### src/rtl/saradc_pkg.sv
// Shared types and width helpers for the SAR ADC sequencer.
// Both helper functions return at least 1, so the counter and index registers are never zero-width.
package saradc_pkg;

    typedef enum logic [3:0] {
        IDLE,
        SAMPLE,
        HOLD,
        BRK,
        SETTLE,
        STROBE,
        DECIDE,
        RBRK_BIT,
        FIN,
        ABRT,
        RBRK
    } sar_state_e;

    // Width of the shared sample/settle down-counter.
    function automatic int cnt_width(input int sample_cycles, input int settle_cycles);
        int m;
        m = (sample_cycles > settle_cycles) ? sample_cycles : settle_cycles;
        return (m < 1) ? 1 : $clog2(m + 1);
    endfunction

    // Width of the bit index.
    function automatic int idx_width(input int n);
        return (n < 2) ? 1 : $clog2(n);
    endfunction

endpackage

### src/rtl/saradc_swdrv.sv
// One analog switch gate pair: S and SB are separate flops, so SB never comes from a gate.
// Reset leaves the switch off (S=0, SB=1).
module saradc_swdrv (
    input  logic clk,
    input  logic rst_n,
    input  logic on,
    output logic s,
    output logic sb
);

    always_ff @(posedge clk or negedge rst_n) begin
        if (!rst_n) begin
            s  <= 1'b0;
            sb <= 1'b1;
        end else begin
            s  <= on;
            sb <= ~on;
        end
    end

endmodule

### src/rtl/saradc_sar_ctrl.sv
// SAR sequencer: sample, hold, then an MSB-first binary search with break-before-make switching.
// Every output is registered; the flops are loaded from the next-state decode.
module saradc_sar_ctrl
    import saradc_pkg::*;
#(
    parameter int N             = 8,
    parameter int SAMPLE_CYCLES = 4,
    parameter int SETTLE_CYCLES = 2
) (
    input  logic         clk,
    input  logic         rst_n,
    input  logic         start,
    input  logic         abort,
    input  logic         cmp,
    output logic         cmp_en,
    output logic         samp_s,
    output logic         samp_sb,
    output logic [N-1:0] swp_s,
    output logic [N-1:0] swp_sb,
    output logic [N-1:0] swn_s,
    output logic [N-1:0] swn_sb,
    output logic         busy,
    output logic         done,
    output logic [N-1:0] dout
);

    localparam int CW = cnt_width(SAMPLE_CYCLES, SETTLE_CYCLES);
    localparam int KW = idx_width(N);

    sar_state_e    state_reg, state_next;
    logic [CW-1:0] cnt_reg, cnt_next;
    logic [KW-1:0] k_reg, k_next;
    logic [N-1:0]  result_reg, result_next;
    logic          cmp_en_reg, busy_reg, done_reg;
    logic [N-1:0]  dout_reg;
    logic [N-1:0]  swp_on, swn_on;
    logic          samp_on;

    always_ff @(posedge clk or negedge rst_n) begin
        if (!rst_n) begin
            state_reg  <= RBRK;
            cnt_reg    <= '0;
            k_reg      <= '0;
            result_reg <= '0;
            cmp_en_reg <= 1'b0;
            busy_reg   <= 1'b1;
            done_reg   <= 1'b0;
            dout_reg   <= '0;
        end else begin
            state_reg  <= state_next;
            cnt_reg    <= cnt_next;
            k_reg      <= k_next;
            result_reg <= result_next;
            cmp_en_reg <= (state_next == STROBE);
            busy_reg   <= (state_next != IDLE);
            done_reg   <= (state_next == FIN);
            if (state_next == FIN) begin
                dout_reg <= result_next;
            end
        end
    end

    always_comb begin
        state_next  = state_reg;
        cnt_next    = cnt_reg;
        k_next      = k_reg;
        result_next = result_reg;
        if (state_reg != IDLE && abort) begin
            state_next = ABRT;
        end else begin
            case (state_reg)
                RBRK: state_next = IDLE;
                IDLE: begin
                    if (start) begin
                        state_next  = SAMPLE;
                        cnt_next    = CW'(SAMPLE_CYCLES - 1);
                        result_next = '0;
                    end
                end
                SAMPLE: begin
                    if (cnt_reg == '0) state_next = HOLD;
                    else               cnt_next   = cnt_reg - CW'(1);
                end
                HOLD: begin
                    k_next     = KW'(N - 1);
                    state_next = BRK;
                end
                BRK: begin
                    state_next = SETTLE;
                    cnt_next   = CW'(SETTLE_CYCLES - 1);
                end
                SETTLE: begin
                    if (cnt_reg == '0) state_next = STROBE;
                    else               cnt_next   = cnt_reg - CW'(1);
                end
                STROBE: state_next = DECIDE;
                DECIDE: begin
                    result_next[k_reg] = cmp;
                    if (!cmp) begin
                        state_next = RBRK_BIT;
                    end else if (k_reg == '0) begin
                        state_next = FIN;
                    end else begin
                        k_next     = k_reg - KW'(1);
                        state_next = BRK;
                    end
                end
                RBRK_BIT: begin
                    if (k_reg == '0) begin
                        state_next = FIN;
                    end else begin
                        k_next     = k_reg - KW'(1);
                        state_next = BRK;
                    end
                end
                FIN:     state_next = IDLE;
                ABRT:    state_next = IDLE;
                default: state_next = RBRK;
            endcase
        end
    end

    // Decided bits follow the result; the bit under test is off in BRK/RBRK_BIT, so a rejected
    // bit regains its N side one cycle after RBRK_BIT, when it has become a decided bit.
    always_comb begin
        swp_on  = '0;
        swn_on  = '0;
        samp_on = (state_next == SAMPLE);
        case (state_next)
            IDLE, SAMPLE, HOLD: swn_on = '1;
            BRK, SETTLE, STROBE, DECIDE, RBRK_BIT: begin
                for (int i = 0; i < N; i++) begin
                    if (i > int'(k_next)) begin
                        swp_on[i] = result_next[i];
                        swn_on[i] = ~result_next[i];
                    end else if (i < int'(k_next)) begin
                        swn_on[i] = 1'b1;
                    end else if (state_next == SETTLE || state_next == STROBE ||
                                 state_next == DECIDE) begin
                        swp_on[i] = 1'b1;
                    end
                end
            end
            default: begin
                swp_on = '0;
                swn_on = '0;
            end
        endcase
    end

    saradc_swdrv u_samp (
        .clk   (clk),
        .rst_n (rst_n),
        .on    (samp_on),
        .s     (samp_s),
        .sb    (samp_sb)
    );

    generate
        for (genvar gi = 0; gi < N; gi++) begin : g_bit
            saradc_swdrv u_swp (
                .clk   (clk),
                .rst_n (rst_n),
                .on    (swp_on[gi]),
                .s     (swp_s[gi]),
                .sb    (swp_sb[gi])
            );
            saradc_swdrv u_swn (
                .clk   (clk),
                .rst_n (rst_n),
                .on    (swn_on[gi]),
                .s     (swn_s[gi]),
                .sb    (swn_sb[gi])
            );
        end
    endgenerate

    assign cmp_en = cmp_en_reg;
    assign busy   = busy_reg;
    assign done   = done_reg;
    assign dout   = dout_reg;

endmodule

### config.mk
export PLATFORM = asap7
export DESIGN_NAME = saradc_sar_ctrl
export DESIGN_NICKNAME = d
export VERILOG_FILES = /design/src/rtl/saradc_pkg.sv /design/src/rtl/saradc_swdrv.sv /design/src/rtl/saradc_sar_ctrl.sv
export SDC_FILE = /design/constraint.sdc
export NUM_CORES = 1
export LEC_CHECK = 0
export BUFFER_PORTS_ARGS = -buffer_cell BUFx4_ASAP7_75t_R
export CAP_MARGIN = 10
export CORE_MARGIN = 1.5
export CORE_UTILIZATION = 35
export CORNER = BC
export DETAILED_ROUTE_END_ITERATION = 16
export HOLD_SLACK_MARGIN = 12.0
export PLACE_DENSITY_LB_ADDON = 0.05
export SYNTH_ARGS = -nofsm -noshare
export SYNTH_HDL_FRONTEND = slang
export SYNTH_SLANG_ARGS = --single-unit
### constraint.sdc
# times in ps, capacitances in fF
create_clock -name clk -period 466 [get_ports clk]
set_input_delay 93.2 -clock clk [delete_from_list [all_inputs] [get_ports clk]]
set_output_delay 93.2 -clock clk [all_outputs]
set_load 1 [all_outputs]
==> results.sh, run 1 <==
export IMPL_drcViolationCount=0
export IMPL_wl_um=990
export IMPL_routed_via_density=6.092
export IMPL_die_h_um=15.27
export IMPL_r2r_cells=7
export IMPL_hold_violations=0
export IMPL_path_class="reg -> reg"
export IMPL_max_freq_mhz=3380
export IMPL_finalNetCount=467
export IMPL_grt_first_pass_wirelength_um=1568
export IMPL_grt_total_usage=0.05333
export IMPL_mostFrequentLayoutCells="65 x INVx1, 63 x DFFASRHQNx1, 63 x TIEHIx1"
export IMPL_slew_headroom=0.5766
export IMPL_ys_types=34
export IMPL_grt_start_max_net_pins=64
export IMPL_cts_resized=0
export IMPL_drtIter0Drc=101
export IMPL_endpoint_kind="register"
export IMPL_layout_commonest_cell="INVx1"
export IMPL_drv_slew=0
export IMPL_root_buffer="BUFx4"
export IMPL_ctsHoldBuffers=0
export IMPL_pre_cts_slack_ps=166.5
export IMPL_period_share=0.6348
export IMPL_synth_top_flop_cell="DFFASRHQNx1"
export IMPL_setup_viol=0
export IMPL_worst_slack_ps=170.2
export IMPL_syn_cell_area_um2=52.66
export IMPL_critPathMaxStageDelay_ps=81
export IMPL_cp_required_ps=508
export IMPL_dieWidth_um=15.27
export IMPL_rsz0062_at_grt="false"
export IMPL_crit_path_cell_trace="NAND2x1, OR4x1, OA21x2, AND2x2, INVx1, OA21x2, OR4x1"
export IMPL_vias=3381
export IMPL_dr_pass1_iters=2
export IMPL_cts_setup_buffers=0
export IMPL_crit_family="simple AND/OR/NAND/NOR gates"
export IMPL_p_per_area_nw_per_um2=17310
export IMPL_gr_total_overflow=0
export IMPL_clockBufferDepth=2
export IMPL_path_depth=7
export IMPL_place_congestion=0.5211
export IMPL_hold_path_class="reg -> reg"
export IMPL_outcome="finished, final reports clean"
export IMPL_yosys_warnings=1
export IMPL_num_antenna_cells=0
export IMPL_ir_drop_v=0.002486
export IMPL_cts_sinks=63
export IMPL_worstSkewPairLatency_ps=47
export IMPL_cp_slowest_cell="DFFASRHQNx1"
export IMPL_hold_depth=1
export IMPL_grt_pass1_vias=3000
export IMPL_tritoncts="done"
export IMPL_dieArea_um2=233.1
export IMPL_power_leakage_uw=0.03105
export IMPL_portBuffers=49
export IMPL_core_area_um2=145.0
export IMPL_cp_data_arrival_time_ps=338
export IMPL_cp_start_kind="register"
export IMPL_drive_gt1_frac=0.3105
export IMPL_fin_crit_ps=295.8
export IMPL_crit_fanout=16
export IMPL_ys_ff_latch=63
export IMPL_postRouteAntennaNets=0
export IMPL_cts_max_level=3
export IMPL_maxCapViolCount=0
export IMPL_yosysSeqAreaShare=0.4535
export IMPL_async_reset_ff_frac=1.000
export IMPL_cts_buffers=9
export IMPL_start_util=0.3632
export IMPL_worst_slew_pin_slew_ps=135.5
export IMPL_area_growth_pct=14.59
export IMPL_postSynthCellCount=392
export IMPL_setup_tns_ps=0
export IMPL_crit_buf_inv=1
export IMPL_dp_hpwl_um=708.4
export IMPL_clkTransAtPathRegs_ps=17
export IMPL_fin_worst_skew_ps=2.936
export IMPL_rows=44
export IMPL_routedWlPerCell_um=1.784
export IMPL_syn_area_per_cell_um2=0.1343
export IMPL_io_pins=50
per-stage QoR:
step	power, uW	area [um2]	hold slack (ps)	util	instances
final	1044	60.35	37.06	0.4162	555
after detailed placement	891.6	58.55	36.82	0.4039	539
after global placement	891.8	58.55	37.17	0.4039	539
after global routing	1090	60.35	38.10	0.4162	555
after floorplan	819.0	55.37	35.74	-	454
after CTS	1053	60.35	37.14	0.4162	555
area by class of cell:
cell class	count	area [um2]
clock inverters	2	0.1458
well taps	88	2.566
repair buffers	49	5.001
inverters	70	3.164
clock buffers	14	1.648
multi-input cells	206	21.18
flip-flops and latches	63	23.88
fillers	800	84.64
tie cells	63	2.756
per-layer routing:
layer	global-route usage	routed length [um]	vias up
M1	-	-	1318
M2	0.1322	457	1907
M3	0.09249	446	121
M4	0.02035	56	35
M5	0.01790	30	0
M6	0	0	0
M7	0	0	-
cell usage after synthesis (all sizes together), types with 5 or more instances:
cell	n	area share
BUF	52	0.083
AND3	18	0.030
OAI21	5	0.011
AND4	8	0.016
AO21	20	0.033
NAND3	6	0.018
OR2	10	0.017
AOI21	11	0.024
OR4	11	0.021
NAND2	26	0.044
NOR2	8	0.013
AND2	15	0.025
DFFASRHQN	63	0.45
OR3	19	0.032
INV	70	0.060
OA21	32	0.062
worst paths after layout:
path	startpoint	end	slack, ps
max	state_reg[2]$_DFF_PN0_	g_bit[2].u_swp.sb$_DFF_PN1_	170
min	result_reg[0]$_DFF_PN0_	result_reg[0]$_DFF_PN0_	37
max reg2reg	state_reg[2]$_DFF_PN0_	g_bit[2].u_swp.sb$_DFF_PN1_	170
min reg2reg	result_reg[0]$_DFF_PN0_	result_reg[0]$_DFF_PN0_	37
max in group asynchronous	rst_n	g_bit[2].u_swp.sb$_DFF_PN1_	334
min in group asynchronous	rst_n	g_bit[0].u_swp.s$_DFF_PN0_	70
power breakdown:
part	switching (uW)	internal (uW)
logic	275	270
clock network	73.8	87.0
registers	63.5	275
total	412	632
logic make-up (layout without fill, tap and decap cells):
group                  count (synthesis)  in the layout  share of synthesized area
DFF                                   63             63                     0.4535
other                                  1             63                  0.0008306
AOI/OAI and AO/OA                     84             84                     0.1833
buffers and inverters                122            135                     0.1434
and+or+nand+nor                      122            122                     0.2190
No activity file was read; power rests on OpenSTA's default activity.
==> inputs of run 2 (changes only) <==
- ABC_AREA: unset -> 1
- clock period: 466 -> 300 ps (I/O delays scaled with it)
==> run 2 against run 1 <==
Against the previous run:
- largest power group unchanged
- sequential cell count stayed put
- global-route usage is 0.14 points higher
- fmax is 2.6% higher
- power is 47% higher
- critical endpoint is now g_bit[1].u_swn.sb$_DFF_PN1_
==> results.sh, run 2 <==
export IMPL_ys_types=27
export IMPL_core_area_um2=157.6
export IMPL_period_share=0.9608
export IMPL_cts_resized=0
export IMPL_dieArea_um2=248.0
export IMPL_crit_family="simple AND/OR/NAND/NOR gates"
export IMPL_worstSkewPairLatency_ps=46
export IMPL_power_leakage_uw=0.03378
export IMPL_crit_buf_inv=2
export IMPL_drive_gt1_frac=0.2085
export IMPL_dr_pass1_iters=3
export IMPL_outcome="finished, final reports clean"
export IMPL_critPathMaxStageDelay_ps=69
export IMPL_synth_most_common_cell="INVx1"
export IMPL_fin_worst_skew_ps=2.975
export IMPL_synth_commonest_cells="90 x INVx1, 63 x DFFASRHQNx1, 59 x NAND2x1"
export IMPL_path_class="reg -> reg"
export IMPL_design_area_um2=66.60
export IMPL_r2r_cells=10
export IMPL_drcViolationCount=0
export IMPL_layout_commonest_cell="INVx1"
export IMPL_cp_slowest_cell="DFFASRHQNx1"
export IMPL_finalNetCount=545
export IMPL_synth_top_area_cell="DFFASRHQNx1"
export IMPL_wl_um=1055
export IMPL_postSynthCellCount=447
export IMPL_crit_path_cell_trace="INVx2, NAND2x1, NOR2x1, OAI21x1, NOR2x1, AOI21x1, NOR2x1, NAND3x1, INVx1, OAI21x1"
export IMPL_setup_tns_ps=0
export IMPL_syn_cell_area_um2=56.88
export IMPL_crit_fanout=9
export IMPL_synth_top_area_share=0.4199
export IMPL_grt_start_max_net_pins=64
export IMPL_mostFrequentLayoutCells="90 x INVx1, 63 x DFFASRHQNx1, 63 x TIEHIx1"
export IMPL_cp_start_kind="register"
export IMPL_worst_slew_pin_slew_ps=135.5
export IMPL_yosysSeqAreaShare=0.4199
export IMPL_hold_violations=0
export IMPL_rsz0062_at_grt="false"
export IMPL_area_growth_pct=17.10
export IMPL_syn_area_per_cell_um2=0.1272
export IMPL_worst_slack_ps=11.77
export IMPL_max_freq_mhz=3470
export IMPL_slew_headroom=0.5765
export IMPL_routedWlPerCell_um=1.664
export IMPL_place_congestion=0.5548
export IMPL_async_reset_ff_frac=1.000
export IMPL_gr_total_overflow=0
export IMPL_ys_ff_latch=63
export IMPL_fillers=823
export IMPL_drtIter0Drc=80
export IMPL_io_pins=50
export IMPL_synth_area_leaders="DFFASRHQNx1 42%, NAND2x1 9.1%, NOR2x1 8.3%"
export IMPL_p_per_area_nw_per_um2=23040
export IMPL_die_h_um=15.75
export IMPL_rows=46
export IMPL_tritoncts="done"
export IMPL_cp_data_arrival_time_ps=321
export IMPL_clkTransAtPathRegs_ps=14
export IMPL_vias=3525
export IMPL_clockBufferDepth=2
export IMPL_cts_buffers=9
export IMPL_pre_cts_slack_ps=14.59
export IMPL_cp_required_ps=333
export IMPL_maxCapViolCount=0
export IMPL_cts_max_level=3
export IMPL_hold_path_class="in -> async"
export IMPL_portBuffers=49
export IMPL_endpoint_kind="register"
export IMPL_grt_total_usage=0.05469
export IMPL_power_uw=1534
export IMPL_drv_slew=0
export IMPL_start_util=0.3609
export IMPL_root_buffer="BUFx4"
export IMPL_postRouteAntennaNets=0
export IMPL_reg2reg_from="state_reg[1]$_DFF_PN1_"
export IMPL_fin_crit_ps=288.2
export IMPL_r2r_setup_slack_ps=12
export IMPL_place_area_um2=64.97
export IMPL_num_antenna_cells=0
export IMPL_yosys_warnings=1
export IMPL_setup_viol=0
export IMPL_dp_hpwl_um=833.5
export IMPL_cpMostUsedCell="NOR2x1"
export IMPL_grt_first_pass_wirelength_um=1703
export IMPL_ctsHoldBuffers=0
export IMPL_grt_pass1_vias=3348
export IMPL_synth_top_flop_cell="DFFASRHQNx1"
export IMPL_ir_drop_v=0.004369
export IMPL_r2r_end="g_bit[1].u_swn.sb$_DFF_PN1_"
export IMPL_dieWidth_um=15.75
export IMPL_cts_sinks=63
export IMPL_final_util=0.4226
export IMPL_cts_setup_buffers=0
export IMPL_routed_via_density=5.560
-- run 2: cell types whose count changed after synthesis, sizes merged, moves of 6 or more --
cell / change
OAI21: +34
OR3: -19
BUF: -9
OR4: -6
INV: +27
AND2: -9
OA21: -24
AND4: -8
OR2: -8
NOR2: +50
AO21: -9
NAND2: +41
AND3: -12
AOI21: +14
-- run 2: area by class of cell --
cell class | count | area [um2] | area share
inverters | 97 | 4.345 | 0.06524
tie cells | 63 | 2.756 | 0.04137
flip-flops and latches | 63 | 23.88 | 0.3586
multi-input cells | 243 | 25.08 | 0.3765
clock buffers | 13 | 1.633 | 0.02452
repair buffers | 63 | 6.226 | 0.09348
well taps | 92 | 2.683 | 0.04028
-- run 2: cell families after synthesis --
group,synth area share
AO/OA/AOI/OAI,0.1776
buffers and inverters,0.1384
flip-flops,0.4199
other,0.0007690
AND/OR/NAND/NOR,0.2633
-- run 2: worst register-to-register path, stage delays in order (launching register included) --
cell and delay (ps):
DFFASRHQNx1 69, INVx2 18, NAND2x1 19, NOR2x1 17, OAI21x1 29, NOR2x1 14, AOI21x1 15, NOR2x1 36
NAND3x1 37, INVx1 12, OAI21x1 10
-- run 2: report_power, final --
part	switching (uW)	total (uW)	internal, uW
Sequential	47.8	436	389
Combinational	529	856	327
Clock	107	242	135
Total	684	1530	851
-- run 2: metrics by stage --
step,instances,hold WS [ps]
after floorplan,509,34.21
after global placement,621,38.04
after detailed placement,621,38.27
after CTS,634,37.25
after global routing,634,33.47
final,634,36.18
-- run 2: worst max path at each step --
stage	from	endpoint	slack (ps)	cells after the start
after floorplan	state_reg[3]$_DFF_PN1_	g_bit[2].u_swp.sb$_DFF_PN1_	37	11
after CTS	state_reg[1]$_DFF_PN1_	g_bit[1].u_swn.sb$_DFF_PN1_	12	10
final	state_reg[1]$_DFF_PN1_	g_bit[1].u_swn.sb$_DFF_PN1_	12	10
after global routing	state_reg[1]$_DFF_PN1_	g_bit[1].u_swn.sb$_DFF_PN1_	0.3	10
after global placement	state_reg[1]$_DFF_PN1_	g_bit[6].u_swn.sb$_DFF_PN1_	16	10
after detailed placement	state_reg[1]$_DFF_PN1_	g_bit[1].u_swn.sb$_DFF_PN1_	15	10
-- run 2: metal layers --
| layer | GRT usage | vias to the layer above | routed length, um |
|---|---|---|---|
| M6 | 0 | 0 | 0 |
| M5 | 0.01893 | 0 | 34 |
| M7 | 0 | - | 0 |
| M1 | - | 1444 | - |
| M4 | 0.01908 | 36 | 69 |
| M2 | 0.1292 | 1908 | 459 |
| M3 | 0.1008 | 137 | 491 |
==> inputs of run 3 (changes only) <==
- CORE_UTILIZATION: 35 -> 55
==> run 3 against run 2 <==
Against the previous run:
- sequential share of layout area increased by 0.16 points
- global-route usage increased by 1.4 points
- first-iteration DRC count down 39%
- design area is 0.44% lower
- via count grew 2.0%
- routed wire length shrank 12%
==> results.sh, run 3 (same netlist as run 2, synthesis figures left out) <==
export IMPL_clkPwrFrac=0.157
export IMPL_power_leakage_uw=0.03398
export IMPL_fin_crit_ps=285.4
export IMPL_fin_worst_skew_ps=4.326
export IMPL_tritoncts="done"
export IMPL_pre_cts_slack_ps=19.65
export IMPL_dieWidth_um=13.17
export IMPL_hold_violations=0
export IMPL_vias=3597
export IMPL_dp_hpwl_um=744.8
export IMPL_setup_tns_ps=0
export IMPL_cp_data_arrival_time_ps=318
export IMPL_die_h_um=13.17
export IMPL_layout_commonest_cell="INVx1"
export IMPL_setup_viol=0
export IMPL_worst_slack_ps=14.56
export IMPL_drive_gt1_frac=0.2143
export IMPL_core_area_um2=101.4
export IMPL_hold_path_class="in -> async"
export IMPL_reg2reg_from="state_reg[1]$_DFF_PN1_"
export IMPL_io_pins=50
export IMPL_routed_via_density=5.802
export IMPL_placed_cells=605
export IMPL_grt_total_usage=0.06885
export IMPL_cts_sinks=63
export IMPL_finalNetCount=547
export IMPL_wl_um=931
export IMPL_area_growth_pct=16.58
export IMPL_dr_pass1_iters=2
export IMPL_portBuffers=49
export IMPL_endpoint_kind="register"
export IMPL_worstSkewPairLatency_ps=45
export IMPL_p_sw_uw=684.1
export IMPL_r2r_setup_slack_ps=15
export IMPL_gr_total_overflow=0
export IMPL_max_freq_mhz=3503
export IMPL_p_int_uw=847.2
export IMPL_dieArea_um2=173.4
export IMPL_cp_start_kind="register"
export IMPL_crit_fanout=9
export IMPL_worst_slew_pin_slew_ps=149.5
export IMPL_p_per_area_nw_per_um2=23090
export IMPL_rsz0062_at_grt="false"
export IMPL_ctsHoldBuffers=0
export IMPL_cts_resized=0
export IMPL_cts_buffers=9
export IMPL_rows=37
export IMPL_clkTransAtPathRegs_ps=23
export IMPL_clockBufferDepth=2
export IMPL_grt_start_max_net_pins=64
export IMPL_start_util=0.5608
export IMPL_p_seq_frac=0.283
export IMPL_place_congestion=0.5461
export IMPL_outcome="finished, final reports clean"
export IMPL_num_antenna_cells=0
export IMPL_root_buffer="BUFx2"
export IMPL_cts_max_level=3
export IMPL_maxCapViolCount=0
export IMPL_mostFrequentLayoutCells="90 x INVx1, 63 x DFFASRHQNx1, 63 x TIEHIx1"
export IMPL_cts_setup_buffers=0
export IMPL_drv_slew=0
export IMPL_cp_required_ps=333
export IMPL_swShare=0.4467
export IMPL_slew_headroom=0.5327
export IMPL_grt_first_pass_wirelength_um=1577
export IMPL_final_util=0.6538
export IMPL_drcViolationCount=0
export IMPL_grt_pass1_vias=3387
export IMPL_crit_start="state_reg[1]$_DFF_PN1_"
export IMPL_postRouteAntennaNets=0
export IMPL_drtIter0Drc=49
export IMPL_power_share_combinational=0.560
export IMPL_routedWlPerCell_um=1.502
export IMPL_final_cells=620
export IMPL_period_share=0.9515
export IMPL_ir_drop_v=0.007789
export IMPL_path_class="reg -> reg"
[run 3: stage by stage]
stage | power (uW) | hold WS (ps) | cell area (um2)
final | 1531 | 29.24 | 66.31
after global routing | 1596 | 33.43 | 66.31
after CTS | 1544 | 34.89 | 66.31
after detailed placement | 1305 | 38.28 | 64.62
after global placement | 1299 | 38.00 | 64.62
after floorplan | 1159 | 34.21 | 59.59
[run 3: routing by layer]
layer / part of all wire / GRT usage / wire length (um) / up-vias
M1: - / - / - / 1450
M2: 0.39 / 0.1545 / 361 / 1936
M3: 0.49 / 0.1353 / 460 / 175
M4: 0.082 / 0.01959 / 76 / 36
M5: 0.035 / 0.02776 / 33 / 0
M6: 0 / 0 / 0 / 0
M7: 0 / 0 / 0 / -
[run 3: final timing paths]
path | endpoint | depth (start not counted)
max | g_bit[1].u_swn.sb$_DFF_PN1_ | 10
max in group asynchronous | g_bit[3].u_swp.sb$_DFF_PN1_ | 1
min reg2reg | dout[6]$_DFFE_PN0P_ | 1
min in group clk | dout[6]$_DFFE_PN0P_ | 1
min | g_bit[3].u_swn.s$_DFF_PN0_ | 1
max reg2reg | g_bit[1].u_swn.sb$_DFF_PN1_ | 10
[run 3: worst max-delay path, cell delays in order (launching register included)]
cell and delay (ps):
DFFASRHQNx1 71, INVx2 16, NAND2x1 19, NOR2x1 16, OAI21x1 28, NOR2x1 14
AOI21x1 15, NOR2x1 35, NAND3x1 34, INVx1 11, OAI21x1 10
[run 3: power by group through the flow]
stage                     Clock (uW)  Combinational [uW]  Sequential, uW
after floorplan                    0                 725             435
after global routing             254                 904             439
after global placement             0                 857             442
after CTS                        244                 866             434
final                            240                 858             434
after detailed placement           0                 862             443
[run 3: layout make-up]
type,count,area [um2]
fillers,570,35.11
multi-input cells,243,25.08
flip-flops and latches,63,23.88
repair buffers,65,6.401
inverters,97,4.345
tie cells,63,2.756
well taps,74,2.158
clock buffers,14,1.604
clock inverters,1,0.08748
